===== src/rtl/snn_pkg.sv =====
// Shared SNN definitions: neuron FSM states, default widths, saturating add.
// Latency: n/a (types, constants and a combinational helper only).
// Backpressure: n/a.
package snn_pkg;

  localparam int N_IN_DEF       = 16;
  localparam int W_W_DEF        = 8;
  localparam int V_W_DEF        = 16;
  localparam int LEAK_SHIFT_DEF = 4;
  localparam int REFRAC_DEF     = 2;

  typedef enum logic [1:0] {
    IDLE  = 2'd0,
    ACCUM = 2'd1,
    LEAK  = 2'd2,
    FIRE  = 2'd3
  } snn_state_e;

  // Saturating add of a default-width weight onto a default-width potential.
  // The sum is formed one bit wider so the overflow can be seen and clamped.
  function automatic logic signed [V_W_DEF-1:0] sat_add(
    input logic signed [V_W_DEF-1:0] a,
    input logic signed [W_W_DEF-1:0] b
  );
    logic [V_W_DEF:0] s;
    s = {a[V_W_DEF-1], a} + {{(V_W_DEF+1-W_W_DEF){b[W_W_DEF-1]}}, b};
    if (s[V_W_DEF] != s[V_W_DEF-1]) begin
      sat_add = s[V_W_DEF] ? {1'b1, {(V_W_DEF-1){1'b0}}} : {1'b0, {(V_W_DEF-1){1'b1}}};
    end else begin
      sat_add = s[V_W_DEF-1:0];
    end
  endfunction

endpackage


===== src/rtl/snn_sat_add.sv =====
// Signed saturating adder: sign-extends a W_W weight onto a V_W potential and clamps.
// Latency: combinational, zero cycles.
// Backpressure: none.
module snn_sat_add #(
  parameter int V_W = 16,
  parameter int W_W = 8
) (
  input  logic signed [V_W-1:0] i_a,
  input  logic signed [W_W-1:0] i_b,
  output logic signed [V_W-1:0] o_sum
);

  logic [V_W:0] w_sum;

  // One extra bit of headroom: the top two bits disagree exactly on overflow
  assign w_sum = {i_a[V_W-1], i_a} + {{(V_W+1-W_W){i_b[W_W-1]}}, i_b};

  // Clamp toward the overflowed side, otherwise pass the true sum
  always_comb begin
    o_sum = w_sum[V_W-1:0];
    if (w_sum[V_W] != w_sum[V_W-1]) begin
      o_sum = w_sum[V_W] ? {1'b1, {(V_W-1){1'b0}}} : {1'b0, {(V_W-1){1'b1}}};
    end
  end

endmodule


===== src/rtl/snn_lif_neuron.sv =====
// LIF neuron: serial N_IN-synapse accumulate (saturating), shift leak, threshold fire, refractory; SNN_NEG_CLAMP_EN clamps v_mem >= 0.
// Latency: start sampled at cycle T -> done/spike_out pulse at T+N_IN+2; back-to-back one timestep per N_IN+3 cycles.
// Backpressure: none; start is ignored (not queued) while busy, inputs are latched on the start cycle.
module snn_lif_neuron
  import snn_pkg::*;
#(
  parameter int N_IN       = N_IN_DEF,
  parameter int W_W        = W_W_DEF,
  parameter int V_W        = V_W_DEF,
  parameter int LEAK_SHIFT = LEAK_SHIFT_DEF,
  parameter int REFRAC     = REFRAC_DEF
) (
  input  logic                  clk,
  input  logic                  rst,
  input  logic                  i_start,
  input  logic [N_IN-1:0]       i_spike_vec,
  input  logic [N_IN*W_W-1:0]   i_weights,
  input  logic signed [V_W-1:0] i_threshold,
  output logic                  o_busy,
  output logic                  o_done,
  output logic                  o_spike_out,
  output logic signed [V_W-1:0] o_v_mem
);

  localparam int IDX_W = $clog2(N_IN);
  localparam int RC_W  = (REFRAC < 1) ? 1 : $clog2(REFRAC + 1);
  localparam logic [IDX_W-1:0] IDX_LAST = IDX_W'(N_IN - 1);
  localparam logic [RC_W-1:0]  RC_INIT  = RC_W'(REFRAC);

  snn_state_e r_state;
  snn_state_e w_state_nxt;

  logic [N_IN-1:0]       r_spk;
  logic [N_IN*W_W-1:0]   r_wts;
  logic signed [V_W-1:0] r_thr;
  logic [IDX_W-1:0]      r_idx;
  logic signed [V_W-1:0] r_v;
  logic [RC_W-1:0]       r_rc;
  logic                  r_busy;
  logic                  r_done;
  logic                  r_spike;

  logic signed [W_W-1:0] w_wsel;
  logic signed [V_W-1:0] w_acc_sum;
  logic signed [V_W-1:0] w_acc_v;
  logic signed [V_W-1:0] w_leak;
  logic signed [V_W-1:0] w_leak_v;
  logic                  w_acc_en;
  logic                  w_fire;

  assign w_wsel   = r_wts[r_idx*W_W +: W_W];
  // A refractory neuron ignores its inputs for the whole timestep
  assign w_acc_en = r_spk[r_idx] && (r_rc == '0);

  snn_sat_add #(
    .V_W (V_W),
    .W_W (W_W)
  ) u_sat_add (
    .i_a   (r_v),
    .i_b   (w_wsel),
    .o_sum (w_acc_sum)
  );

  // v - (v >>> s) shrinks |v| toward zero and can never overflow
  assign w_leak = r_v - (r_v >>> LEAK_SHIFT);

`ifdef SNN_NEG_CLAMP_EN
  assign w_acc_v  = w_acc_sum[V_W-1] ? '0 : w_acc_sum;
  assign w_leak_v = w_leak[V_W-1]    ? '0 : w_leak;
`else
  assign w_acc_v  = w_acc_sum;
  assign w_leak_v = w_leak;
`endif

  assign w_fire = (r_rc == '0) && (r_v >= r_thr);

  // State register
  always_ff @(posedge clk or posedge rst) begin
    if (rst) begin
      r_state <= IDLE;
    end else begin
      r_state <= w_state_nxt;
    end
  end

  // Next state: fixed walk IDLE -> ACCUM x N_IN -> LEAK -> FIRE -> IDLE
  always_comb begin
    w_state_nxt = r_state;
    unique case (r_state)
      IDLE:    if (i_start) w_state_nxt = ACCUM;
      ACCUM:   if (r_idx == IDX_LAST) w_state_nxt = LEAK;
      LEAK:    w_state_nxt = FIRE;
      FIRE:    w_state_nxt = IDLE;
      default: w_state_nxt = IDLE;
    endcase
  end

  // Datapath: input latch, synapse walk, leak, fire decision and refractory count
  always_ff @(posedge clk or posedge rst) begin
    if (rst) begin
      r_spk   <= '0;
      r_wts   <= '0;
      r_thr   <= '0;
      r_idx   <= '0;
      r_v     <= '0;
      r_rc    <= '0;
      r_busy  <= 1'b0;
      r_done  <= 1'b0;
      r_spike <= 1'b0;
    end else begin
      r_done  <= 1'b0;
      r_spike <= 1'b0;
      case (r_state)
        IDLE: begin
          if (i_start) begin
            r_spk  <= i_spike_vec;
            r_wts  <= i_weights;
            r_thr  <= i_threshold;
            r_idx  <= '0;
            r_busy <= 1'b1;
          end
        end
        ACCUM: begin
          if (w_acc_en) r_v <= w_acc_v;
          r_idx <= r_idx + 1'b1;
        end
        LEAK: begin
          r_v <= w_leak_v;
        end
        FIRE: begin
          r_busy <= 1'b0;
          r_done <= 1'b1;
          if (w_fire) begin
            r_spike <= 1'b1;
            r_v     <= '0;
            r_rc    <= RC_INIT;
          end else if (r_rc != '0) begin
            r_rc <= r_rc - 1'b1;
          end
        end
        default: ;
      endcase
    end
  end

  assign o_busy      = r_busy;
  assign o_done      = r_done;
  assign o_spike_out = r_spike;
  assign o_v_mem     = r_v;

endmodule

===== config.mk =====
export PLATFORM = ihp-sg13g2
export DESIGN_NAME = snn_lif_neuron
export DESIGN_NICKNAME = d
export VERILOG_FILES = /design/src/rtl/snn_pkg.sv /design/src/rtl/snn_sat_add.sv /design/src/rtl/snn_lif_neuron.sv
export SDC_FILE = /design/constraint.sdc
export NUM_CORES = 1
export LEC_CHECK = 0
export BUFFER_PORTS_ARGS = -buffer_cell sg13g2_buf_2
export CORE_AREA = 18 18 206 209
export DETAILED_ROUTE_END_ITERATION = 10
export DIE_AREA = 0 0 224 227
export PLACE_DENSITY = 0.87
export REMOVE_ABC_BUFFERS = 1
export SYNTH_ARGS = -nofsm -noshare
export SYNTH_HDL_FRONTEND = slang
export SYNTH_SLANG_ARGS = --single-unit

===== constraint.sdc =====
create_clock -name clk -period 3.9 [get_ports clk]
set_input_delay 0.78 -clock clk [delete_from_list [all_inputs] [get_ports clk]]
set_output_delay 0.78 -clock clk [all_outputs]
set_load 0.03 [all_outputs]

==> out/results.ini, run 1 <==
[global_routing]
grt_max_degree=17
overflow=0
antenna_found_initial=0
grt_pass1_wl_um=56690
grt_pass1_vias=7912
track_usage=0.09614

[final_layout]
final_nets=1274
area_delta_synth_final_pct=17.55
fillers=1727
final-instance-count-excl-fill=1114
final_core_util=0.6010
multi_input_comb_area_um2=8098
diodes=0
drive_gt1_frac=0.2145
seqCellArea_um2=9161

[timing]
drv_slew=0
setup_violations=0
tightest_slew_ns=0.5052
tns_ns=0
min_period_over_period=0.7684
fin_crit_ns=2.997
fin_worst_skew_ns=0.01032
hold_violations=0
max_freq_mhz=333.7
drv_fanout=1
rsz0062_at_grt=false
max-slew-margin-rel=0.7985

[clock_tree]
clkSlewWorstSetupHoldPaths_ns=0.03
postCtsSetupBuffers=0
clock_path_buffers=3
clk_latency_ns=0.38
cts-buffers-inserted=49
cts_tree=built
clockRootBuffer=buf_8
cts_resized=0
cts_hold_buffers=0
clkSinkCount=187
h-tree-depth=5

[pwr]
powerDensity_nw_per_um2=432.1
peakVddDrop_mv=6.642
clkPwrFrac=0.199
power_switching_uw=2411
power_switching_share=0.2618
seqPwrFrac=0.465
leakage_uw=1.053
p_int_uw=6799
p_comb_frac=0.336

[worst_setup_path]
crit_path_end_kind=flop
crit_family=buffers and inverters
start_kind=flop
crit_arrival_ns=3.25
path_cells=buf_1 -> buf_1 -> buf_1 -> mux4_1 -> mux4_1 -> xnor2_1 -> nor3_1 -> a22oi_1 -> buf_1 -> or4_1 -> or2_1 -> o21ai_1 -> or3_1
reg2reg_depth=13
crit_required_ns=4.16
path_buf_inv=4
critical_path_class=reg -> reg
critical_path.max_fanout=8
timing.rr.end=o_v_mem[11]
cp_slowest_cell=buf_1
slowest_delay_ns=0.32
r2r_start=r_idx[2]
r2r_slack_ns=0.90
crit_top_cell=buf_1

[floorplan]
tap_cells=0
start_util=0.5113
num_rows=50
die-width_um=224
core_area_um2=35470
io_pins=182
die_area_um2=50850
die_height_um=227

[synth]
syn_area_um2=18140
netlist.area_leader.share=0.5051
synthCells=847
synth.distinct_cells=35
avgSynthCellArea_um2=21.41
yosysWarnings=1
synth_seq_area_share=0.5051
synth_area_leaders=dfrbpq_1 (51%), mux2_1 (18%), mux4_1 (8.2%)
synth_ff_type=dfrbpq_1
synth-seq-cells=187
post-synth-top-area-cell=dfrbpq_1

[detailed_routing]
wl_um=37210
dr.pass1.iters=5
drc=0
drt_iter0_drc=334
ant_nets=0
via_per_inst=6.635
vias=7391
wire_per_inst_um=33.40

[hold_path]
hold_end=o_busy
min_from=o_busy
hold_path.class=reg -> reg
whs_path_depth=2

[place]
portBuffers=181
hpwl_um=29300
place_congestion=0.5761
placedCellCount=1060

[run_status]
status=finished, violations left
violations=fanout limit

[flow_run]
maxCapViolations=0

-- worst max path at each step --
stage / startpoint / end / slack [ns] / cells after the start
2_1_floorplan: i_start / r_spk[0] / -2.53 / 2
3_3_place_gp: r_idx[2] / o_v_mem[11] / 1.05 / 13
3_5_place_dp: r_idx[2] / o_v_mem[11] / 0.95 / 13
4_1_cts: r_idx[2] / o_v_mem[11] / 0.94 / 13
5_1_grt: r_idx[2] / o_v_mem[11] / 0.75 / 13
6_report: r_idx[2] / o_v_mem[11] / 0.90 / 13
-- through the flow --
step                hold slack, ns  power [µW]  setup WS, ns  area [µm²]
CTS                         0.3037        9214        0.9387       21320
detailed placement          0.2927        7354        0.9497       19790
global route                0.3196        9622        0.7489       21320
finish                      0.3005        9212        0.9032       21320
global placement            0.2916        7253         1.046       19790
floorplan                   0.2832        7155        -2.529       17400
-- layout by cell type (no fill, tap or decap), drive strengths merged --
cell	instances
nor4	7
xor2	8
dfrbpq	187
nor2	37
nand3b	1
and2	5
nor2b	18
or4	4
or3	4
a21o	14
nand2	54
a21oi	27
inv	31
nor3	20
mux2	179
or2	4
xnor2	20
mux4	39
a221oi	9
and3	2
nand4	11
a22oi	12
nand3	21
nand2b	28
buf	331
o21ai	41
-- power groups by stage --
stage,logic (µW),clock network (µW),registers [µW]
after global routing,3330,1930,4360
after CTS,3080,1840,4290
after detailed placement,3050,0,4300
final,3090,1830,4290
after global placement,2980,0,4270
after floorplan,2820,0,4330
-- per-layer routing --
layer   GRT usage  up-vias  routed length [µm]
Metal1          -     3766                   -
Metal2     0.2371     3449               19210
Metal4   0.001044        4                 982
Metal3     0.1556      172               16980
Metal5  0.0002698        -                  38
-- layout make-up --
cell class,count,area share
repair buffers,282,0.1119
inverters,26,0.006723
flip-flops and latches,187,0.4297
clock inverters,5,0.001277
multi-input cells,565,0.3798
clock buffers,49,0.07055
-- cell families after synthesis --
logic type             synth area share
buffers and inverters           0.04842
AND/OR/NAND/NOR                  0.1045
AO/OA/AOI/OAI                   0.05850
XOR/XNOR                        0.02241
multiplexers                     0.2610
flip-flops                       0.5051
-- state kept, by name (all words and copies together), names as in the netlist --
name / cells
o_busy: 1
r_thr: 16
o_done: 1
o_v_mem: 16
r_rc: 2
r_state: 2
r_spk: 16
r_idx: 4
o_spike_out: 1
r_wts: 128
-- synth_stat cells (2+ instances only) --
cell / n
a21o_1: 14
a21oi_1: 26
a221oi_1: 9
a22oi_1: 12
and2_1: 5
and3_1: 2
buf_1: 46
buf_16: 2
buf_2: 9
buf_4: 6
buf_8: 6
dfrbpq_1: 187
inv_1: 25
mux2_1: 179
mux4_1: 39
nand2_1: 54
nand2b_1: 28
nand3_1: 21
nand4_1: 11
nor2_1: 35
nor2_2: 2
nor2b_1: 17
nor3_1: 20
nor4_1: 6
o21ai_1: 41
or2_1: 4
or3_1: 4
or4_1: 4
xnor2_1: 20
xor2_1: 8
-- worst register-to-register path: cells and delay by family, from the launching register on --
kind / cells / stage delay (ns)
DFF: 1 / 0.27
buffers and inverters: 4 / 1.06
xor gates and xnor gates: 1 / 0.15
and+or+nand+nor: 4 / 0.69
muxes: 2 / 0.45
AOI/OAI and AO/OA: 2 / 0.27
No activity file was read; power rests on OpenSTA's default activity.
==> run 2: changes to the inputs <==
--- a/config.mk
+++ b/config.mk
@@ -6,10 +6,10 @@
 export NUM_CORES = 1
 export LEC_CHECK = 0
 export BUFFER_PORTS_ARGS = -buffer_cell sg13g2_buf_2
-export CORE_AREA = 18 18 206 209
+export CORE_AREA = 18 18 199 202
 export DETAILED_ROUTE_END_ITERATION = 10
-export DIE_AREA = 0 0 224 227
-export PLACE_DENSITY = 0.87
+export DIE_AREA = 0 0 217 220
+export PLACE_DENSITY = 0.89
 export REMOVE_ABC_BUFFERS = 1
 export SYNTH_ARGS = -nofsm -noshare
 export SYNTH_HDL_FRONTEND = slang
==> constraint.sdc (replaced) <==
create_clock -name clk -period 2.8 [get_ports clk]
set_input_delay 0.56 -clock clk [delete_from_list [all_inputs] [get_ports clk]]
set_output_delay 0.56 -clock clk [all_outputs]
set_load 0.03 [all_outputs]
==> run 2 against run 1 <==
The flow still finishes with violations (fanout limit). Non-clock buffer count up 18. Final area up 0.78%. Combinational power up 43%. Clock skew up 0.0020 ns. Cell count up 1.6%. Power up 41%. Clock-buffer cell count unchanged. Fmax up 16%. Largest cell class unchanged. Die area down 6.1%. Global-route usage up 1.3 points. Worst hold slack better by 0.0064 ns.
==> out/results.ini, run 2 (synthesized netlist as in run 1, its figures left out) <==
[hold_path]
whs_path_depth=2  ; unchanged
hold_path.class=reg -> reg  ; unchanged

[floorplan]
start_util=0.5539  ; was 0.5113
core_area_um2=32750  ; was 35,470 µm²
die_height_um=220  ; was 227 µm
die_area_um2=47740  ; was 50,850 µm²
io_pins=182  ; unchanged
num_rows=48  ; was 50
tap_cells=0  ; unchanged
die-width_um=217  ; was 224 µm

[timing]
tightest_slew_ns=0.3746  ; was 0.5052 ns
rsz0062_at_grt=false  ; unchanged
min_period_over_period=0.9252  ; was 0.7684
setup_slack_ns=0.2095  ; was 0.9032 ns
max-slew-margin-rel=0.8506  ; was 0.7985
hold_violations=0  ; unchanged
tns_ns=0  ; unchanged
drv_slew=0  ; unchanged
fin_crit_ns=2.591  ; was 2.997 ns
drv_fanout=1  ; unchanged
fin_worst_skew_ns=0.01235  ; was 0.01032 ns
max_freq_mhz=386.0  ; was 333.7 MHz
setup_violations=0  ; unchanged

[place]
hpwl_um=29640  ; was 29,300 µm
dp_slack_ns=0.1025  ; was 0.9497 ns
dpl-instance-area_um2=19890  ; was 19,790 µm²
place_congestion=0.5867  ; was 0.5761
portBuffers=181  ; unchanged

[final_layout]
final_cell_mix=buf_2 (190), dfrbpq_1 (187), mux2_1 (179), buf_1 (107), nand2_1 (54)  ; was dfrbpq_1 (187), buf_2 (183), mux2_1 (179), buf_1 (98), nand2_1 (54)
final_core_util=0.6561  ; was 0.6010
drive_gt1_frac=0.2191  ; was 0.2145
multi_input_comb_area_um2=8098  ; unchanged
largest_reg_flops=128  ; unchanged
seqCellArea_um2=9161  ; unchanged
diodes=0  ; unchanged
final_nets=1292  ; was 1,274
fillers=1389  ; was 1,727
area_delta_synth_final_pct=18.47  ; was 17.55%
fin_area_um2=21490  ; was 21,320 µm²
largest_register=r_wts  ; unchanged
final_common_cell=buf_2  ; was dfrbpq_1

[global_routing]
antenna_found_initial=0  ; unchanged
track_usage=0.1093  ; was 0.09614
grt_pass1_wl_um=59850  ; was 56,690 µm
grt_pass1_vias=7976  ; was 7,912
grt_max_degree=17  ; unchanged
overflow=0  ; unchanged

[clock_tree]
clkSinkCount=187  ; unchanged
cts-buffers-inserted=49  ; unchanged
cts_tree=built  ; unchanged
h-tree-depth=5  ; unchanged
clockRootBuffer=buf_8  ; unchanged
clkSlewWorstSetupHoldPaths_ns=0.03  ; about the same
clk_latency_ns=0.38  ; about the same
clock_path_buffers=3  ; unchanged

[detailed_routing]
ant_nets=0  ; unchanged
vias=7715  ; was 7,391
dr.pass1.iters=4  ; was 5
wire_per_inst_um=35.10  ; was 33.40 µm
drt_iter0_drc=507  ; was 334
drc=0  ; unchanged
via_per_inst=6.815  ; was 6.635
wl_um=39730  ; was 37,210 µm

[pwr]
peakVddDrop_mv=6.412  ; was 6.642 mV
power_switching_share=0.2658  ; was 0.2618
p_comb_frac=0.340  ; was 0.336
p_int_uw=9528  ; was 6799 µW
clkPwrFrac=0.196  ; was 0.199
powerDensity_nw_per_um2=604.0  ; was 432.1 nW/µm²
power_switching_uw=3449  ; was 2411 µW
seqPwrFrac=0.464  ; was 0.465
leakage_uw=0.8957  ; was 1.053 µW

[worst_setup_path]
path_depth=14  ; was 13
path_buf_inv=4  ; unchanged
crit_arrival_ns=2.85  ; was 3.25 ns
crit_path_end_kind=flop  ; unchanged
crit_required_ns=3.06  ; was 4.16 ns
slowest_delay_ns=0.33  ; was 0.32 ns
start_kind=flop  ; unchanged
critical_path_class=reg -> reg  ; unchanged
crit_family=buffers and inverters  ; unchanged
cp_slowest_cell=dfrbpq_1  ; was buf_1
r2r_slack_ns=0.21  ; was 0.90 ns
critical_path.max_fanout=8  ; unchanged
path_cells=buf_1 -> buf_1 -> mux4_1 -> mux2_1 -> a21o_1 -> xnor2_1 -> nor3_1 -> a22oi_1 -> buf_2 -> buf_2 -> or4_1 -> or2_1 -> o21ai_1 -> or3_1  ; was buf_1 -> buf_1 -> buf_1 -> mux4_1 -> mux4_1 -> xnor2_1 -> nor3_1 -> a22oi_1 -> buf_1 -> or4_1 -> or2_1 -> o21ai_1 -> or3_1
reg2reg_depth=14  ; was 13

[run_status]
status=finished, violations left  ; unchanged
violations=fanout limit  ; unchanged

[flow_run]
maxCapViolations=0  ; unchanged

## run 2: power groups by stage
stage | Sequential (µW) | Clock (µW) | Combinational (µW)
after detailed placement | 6010 | 0 | 4260
after global routing | 6120 | 2670 | 4760
after global placement | 5990 | 0 | 4140
final | 6020 | 2540 | 4420
after floorplan | 6030 | 0 | 3930
after CTS | 6020 | 2560 | 4350
## run 2: metrics by stage
step	instances	hold WS, ns	power [µW]
6_report	1132	0.3070	12980
5_1_grt	1132	0.3206	13550
4_1_cts	1124	0.3058	12920
3_5_place_dp	1070	0.2969	10270
3_3_place_gp	1070	0.2919	10130
2_1_floorplan	778	0.2832	9966
## run 2: metal layers
metal / up-vias / wire [µm] / GRT usage
Metal3: 287 / 17100 / 0.1654
Metal4: 0 / 1921 / 0.006255
Metal5: - / 0 / 0
Metal2: 3615 / 20700 / 0.2802
Metal1: 3813 / - / -
## run 2: worst paths after layout
kind | end | from
max | o_v_mem[11] | r_idx[0]
min in group asynchronous | r_spk[5] | rst
min reg2reg | o_busy | o_busy
max in group asynchronous | r_wts[34] | rst
min | o_busy | o_busy
max reg2reg | o_v_mem[11] | r_idx[0]
## run 2: tightest hold or removal path, stage by stage (launching register included)
cell and delay (ns):
dfrbpq_1 0.18, inv_1 0.04, o21ai_1 0.05
## run 2: layout make-up
class / instances / area share
clock inverters: 5 / 0.001267
inverters: 26 / 0.006671
multi-input cells: 565 / 0.3769
flip-flops and latches: 187 / 0.4264
repair buffers: 300 / 0.1188
clock buffers: 49 / 0.07001
## run 2: repair_timing
action / in CTS / in global routing
gates resized for setup: 0 / 0
setup endpoints to repair: 0 / 5
setup buffers: 0 / 8
hold buffers: 0 / 0
hold endpoints to repair: 0 / 0
==> run 3: changes to the inputs <==
--- a/config.mk
+++ b/config.mk
@@ -5,12 +5,14 @@
 export SDC_FILE = /design/constraint.sdc
 export NUM_CORES = 1
 export LEC_CHECK = 0
+export ABC_AREA = 1
 export BUFFER_PORTS_ARGS = -buffer_cell sg13g2_buf_2
-export CORE_AREA = 18 18 199 202
+export CORE_AREA = 18 18 202 205
 export DETAILED_ROUTE_END_ITERATION = 10
-export DIE_AREA = 0 0 217 220
-export PLACE_DENSITY = 0.89
+export DIE_AREA = 0 0 220 223
+export PLACE_DENSITY = 0.88
 export REMOVE_ABC_BUFFERS = 1
+export SLEW_MARGIN = 20
 export SYNTH_ARGS = -nofsm -noshare
 export SYNTH_HDL_FRONTEND = slang
 export SYNTH_SLANG_ARGS = --single-unit
==> run 3 against run 2 <==
Flip-flop and latch count unchanged. Highest routed layer is now Metal5. First-iteration DRC count increased by 14%. Sequential share of layout area decreased by 0.73 points. The flow still finishes with violations (fanout limit). Critical path type unchanged. Synthesized cell count increased by 35%. Fmax increased by 0.29%. Cell count increased by 27%. Routed wire length increased by 4.2%.
==> out/results.ini, run 3 <==
[worst_setup_path]
crit_family=simple AND/OR/NAND/NOR gates  ; was buffers and inverters
timing.rr.end=o_v_mem[13]  ; was o_v_mem[11]
critical_path_class=reg -> reg  ; unchanged
reg2reg_depth=25  ; was 14
setup.worst_path.start=r_idx[1]  ; was r_idx[0]
r2r_start=r_idx[1]  ; was r_idx[0]
crit_required_ns=3.04  ; was 3.06 ns
critical_path.max_fanout=8  ; unchanged
crit_path_end_kind=flop  ; unchanged
slowest_delay_ns=0.27  ; was 0.33 ns
crit_top_cell=nand2_2
path_depth=25  ; was 14
cp_slowest_cell=dfrbpq_1  ; unchanged
start_kind=flop  ; unchanged
r2r_slack_ns=0.22  ; was 0.21 ns
crit_arrival_ns=2.82  ; was 2.85 ns
path_buf_inv=3  ; was 4
critical_path.endpoint=o_v_mem[13]  ; was o_v_mem[11]

[final_layout]
final_core_util=0.6440  ; was 0.6561
diodes=0  ; unchanged
fillers=1568  ; was 1,389
multi_input_comb_area_um2=7949  ; was 8098 µm²
final_nets=1592  ; was 1,292
final_cell_mix=buf_2 (193), dfrbpq_1 (185), nand2_1 (135), nor2_1 (133), inv_1 (115)  ; was buf_2 (190), dfrbpq_1 (187), mux2_1 (179), buf_1 (107), nand2_1 (54)
seqCellArea_um2=9165  ; was 9161 µm²
drive_gt1_frac=0.2263  ; was 0.2191
final_common_cell=buf_2  ; unchanged
largest_reg_flops=128  ; unchanged
fin_area_um2=21870  ; was 21,490 µm²
area_delta_synth_final_pct=17.06  ; was 18.47%
largest_register=r_wts  ; unchanged

[place]
place_congestion=0.5579  ; was 0.5867
hpwl_um=32480  ; was 29,640 µm
portBuffers=181  ; unchanged
dpl-instance-area_um2=20280  ; was 19,890 µm²
dp_slack_ns=0.03647  ; was 0.1025 ns

[synth]
yosysMostFrequentCell=dfrbpq_1  ; unchanged
yosysWarnings=1  ; unchanged
synth_xor_area_frac=0.01709  ; was 0.02241
synth.distinct_cells=35  ; unchanged
synth_ff_type=dfrbpq_1  ; unchanged
syn_area_um2=18680  ; was 18,140 µm²
synthTopCellsByCount=dfrbpq_1 (187), nand2_1 (135), nor2_1 (133)  ; was dfrbpq_1 (187), mux2_1 (179), nand2_1 (54)
synth_compound_area_frac=0.1090  ; was 0.05850
post-synth-top-area-cell=dfrbpq_1  ; unchanged
synth-seq-cells=187  ; unchanged
synth_mux_area_frac=0.1049  ; was 0.2610
synthCells=1143  ; was 847
synth_comb_area_leader=simple AND/OR/NAND/NOR gates  ; was multiplexers
synth_seq_area_share=0.4904  ; was 0.5051
avgSynthCellArea_um2=16.35  ; was 21.41 µm²
synth_simple_gate_area_frac=0.1935  ; was 0.1045
netlist.area_leader.share=0.4904  ; was 0.5051
synth_area_leaders=dfrbpq_1 (49%), mux2_1 (10%), nand2_1 (5.2%)  ; was dfrbpq_1 (51%), mux2_1 (18%), mux4_1 (8.2%)

[floorplan]
tap_cells=0  ; unchanged
io_pins=182  ; unchanged
die_height_um=223  ; was 220 µm
die-width_um=220  ; was 217 µm
start_util=0.5501  ; was 0.5539
die_area_um2=49060  ; was 47,740 µm²
core_area_um2=33960  ; was 32,750 µm²
num_rows=49  ; was 48

[global_routing]
grt_pass1_wl_um=62450  ; was 59,850 µm
overflow=0  ; unchanged
track_usage=0.1109  ; was 0.1093
grt_pass1_vias=8916  ; was 7,976
grt_max_degree=17  ; unchanged
antenna_found_initial=0  ; unchanged

[timing]
whs_ns=0.2894  ; was 0.3070 ns
max-slew-margin-rel=0.8420  ; was 0.8506
min_period_over_period=0.9225  ; was 0.9252
fin_worst_skew_ns=0.01878  ; was 0.01235 ns
fin_crit_ns=2.583  ; was 2.591 ns
max_freq_mhz=387.1  ; was 386.0 MHz
hold_violations=0  ; unchanged
drv_slew=0  ; unchanged
drv_fanout=1  ; unchanged
setup_violations=0  ; unchanged
rsz0062_at_grt=false  ; unchanged
setup_slack_ns=0.2169  ; was 0.2095 ns
tightest_slew_ns=0.3961  ; was 0.3746 ns

[clock_tree]
cts-buffers-inserted=49  ; unchanged
h-tree-depth=5  ; unchanged
clk_latency_ns=0.38  ; about the same
clockRootBuffer=buf_8  ; unchanged
clkSinkCount=187  ; unchanged
clkSlewWorstSetupHoldPaths_ns=0.03  ; about the same
cts_tree=built  ; unchanged
clock_path_buffers=3  ; unchanged

[detailed_routing]
wl_um=41410  ; was 39,730 µm
drt_iter0_drc=579  ; was 507
drc=0  ; unchanged
vias=9077  ; was 7,715
wire_per_inst_um=28.92  ; was 35.10 µm
via_per_inst=6.339  ; was 6.815
ant_nets=0  ; unchanged
dr.pass1.iters=5  ; was 4

[flow_run]
maxCapViolations=0  ; unchanged

[run_status]
violations=fanout limit  ; unchanged
status=finished, violations left  ; unchanged

[hold_path]
hold_path.class=reg -> reg  ; unchanged

-- run 3: cell count changes in the layout (fill, tap and decap cells not counted), sizes merged, moves of 5 or more --
cell	delta
a21o	-12
a21oi	+79
a221oi	-6
a22oi	+24
inv	+94
mux2	-71
mux4	-39
nand2	+123
nand2b	-16
nand3	+30
nor2	+107
nor3	-6
o21ai	+22
xnor2	-5
-- run 3: area by class of cell --
class,count,share of cell area
flip-flops and latches,187,0.4190
multi-input cells,772,0.3634
repair buffers,299,0.1160
clock buffers,49,0.06877
inverters,120,0.03152
clock inverters,5,0.001244
-- run 3: what timing repair did --
item | 4_1_cts | 5_1_grt
gates resized for setup | 1 | 6
cloned | 0 | 0
hold buffers | 0 | 0
setup buffers | 0 | 5
endpoints found under the setup margin | 1 | 12
-- run 3: through the flow --
| step | std cells | setup TNS, ns |
|---|---|---|
| floorplan | 1079 | -530.51 |
| global placement | 1373 | 0 |
| detailed placement | 1373 | 0 |
| CTS | 1427 | 0 |
| global route | 1432 | 0 |
| finish | 1432 | 0 |
-- run 3: worst min path at each step --
stage                        start    endpoint  slack (ns)  depth (start not counted)
finish                    r_spk[4]    r_spk[4]        0.29                          2
global route        i_weights[118]  r_wts[118]        0.29                          3
CTS                       r_spk[4]    r_spk[4]        0.29                          2
detailed placement        r_spk[4]    r_spk[4]        0.29                          2
global placement          r_spk[1]    r_spk[1]        0.28                          2
floorplan                r_wts[66]   r_wts[66]        0.27                          2
-- run 3: cells by family after synthesis --
kind of cell    count (synthesis)
compound gates                210
xor+xnor                       22
buf+inv                       184
mux                           108
simple gates                  432
flops                         187
-- run 3: worst min-delay path, stage by stage (launching register included) --
cell and delay (ns):
dfrbpq_1 0.17, inv_1 0.04, a21oi_1 0.05
-- run 3: layer usage --
layer	global-route usage	wire length, µm	part of all wire	vias to the layer above
Metal5	0	34	0.00082	-
Metal4	0.0009124	2133	0.052	6
Metal3	0.1637	17260	0.42	358
Metal2	0.2946	21980	0.53	4202
Metal1	-	-	-	4511
Power of run 3 is left out: the tool's default activity adds up to more than one toggle a clock period on the data nets, which glitch-free logic cannot reach.
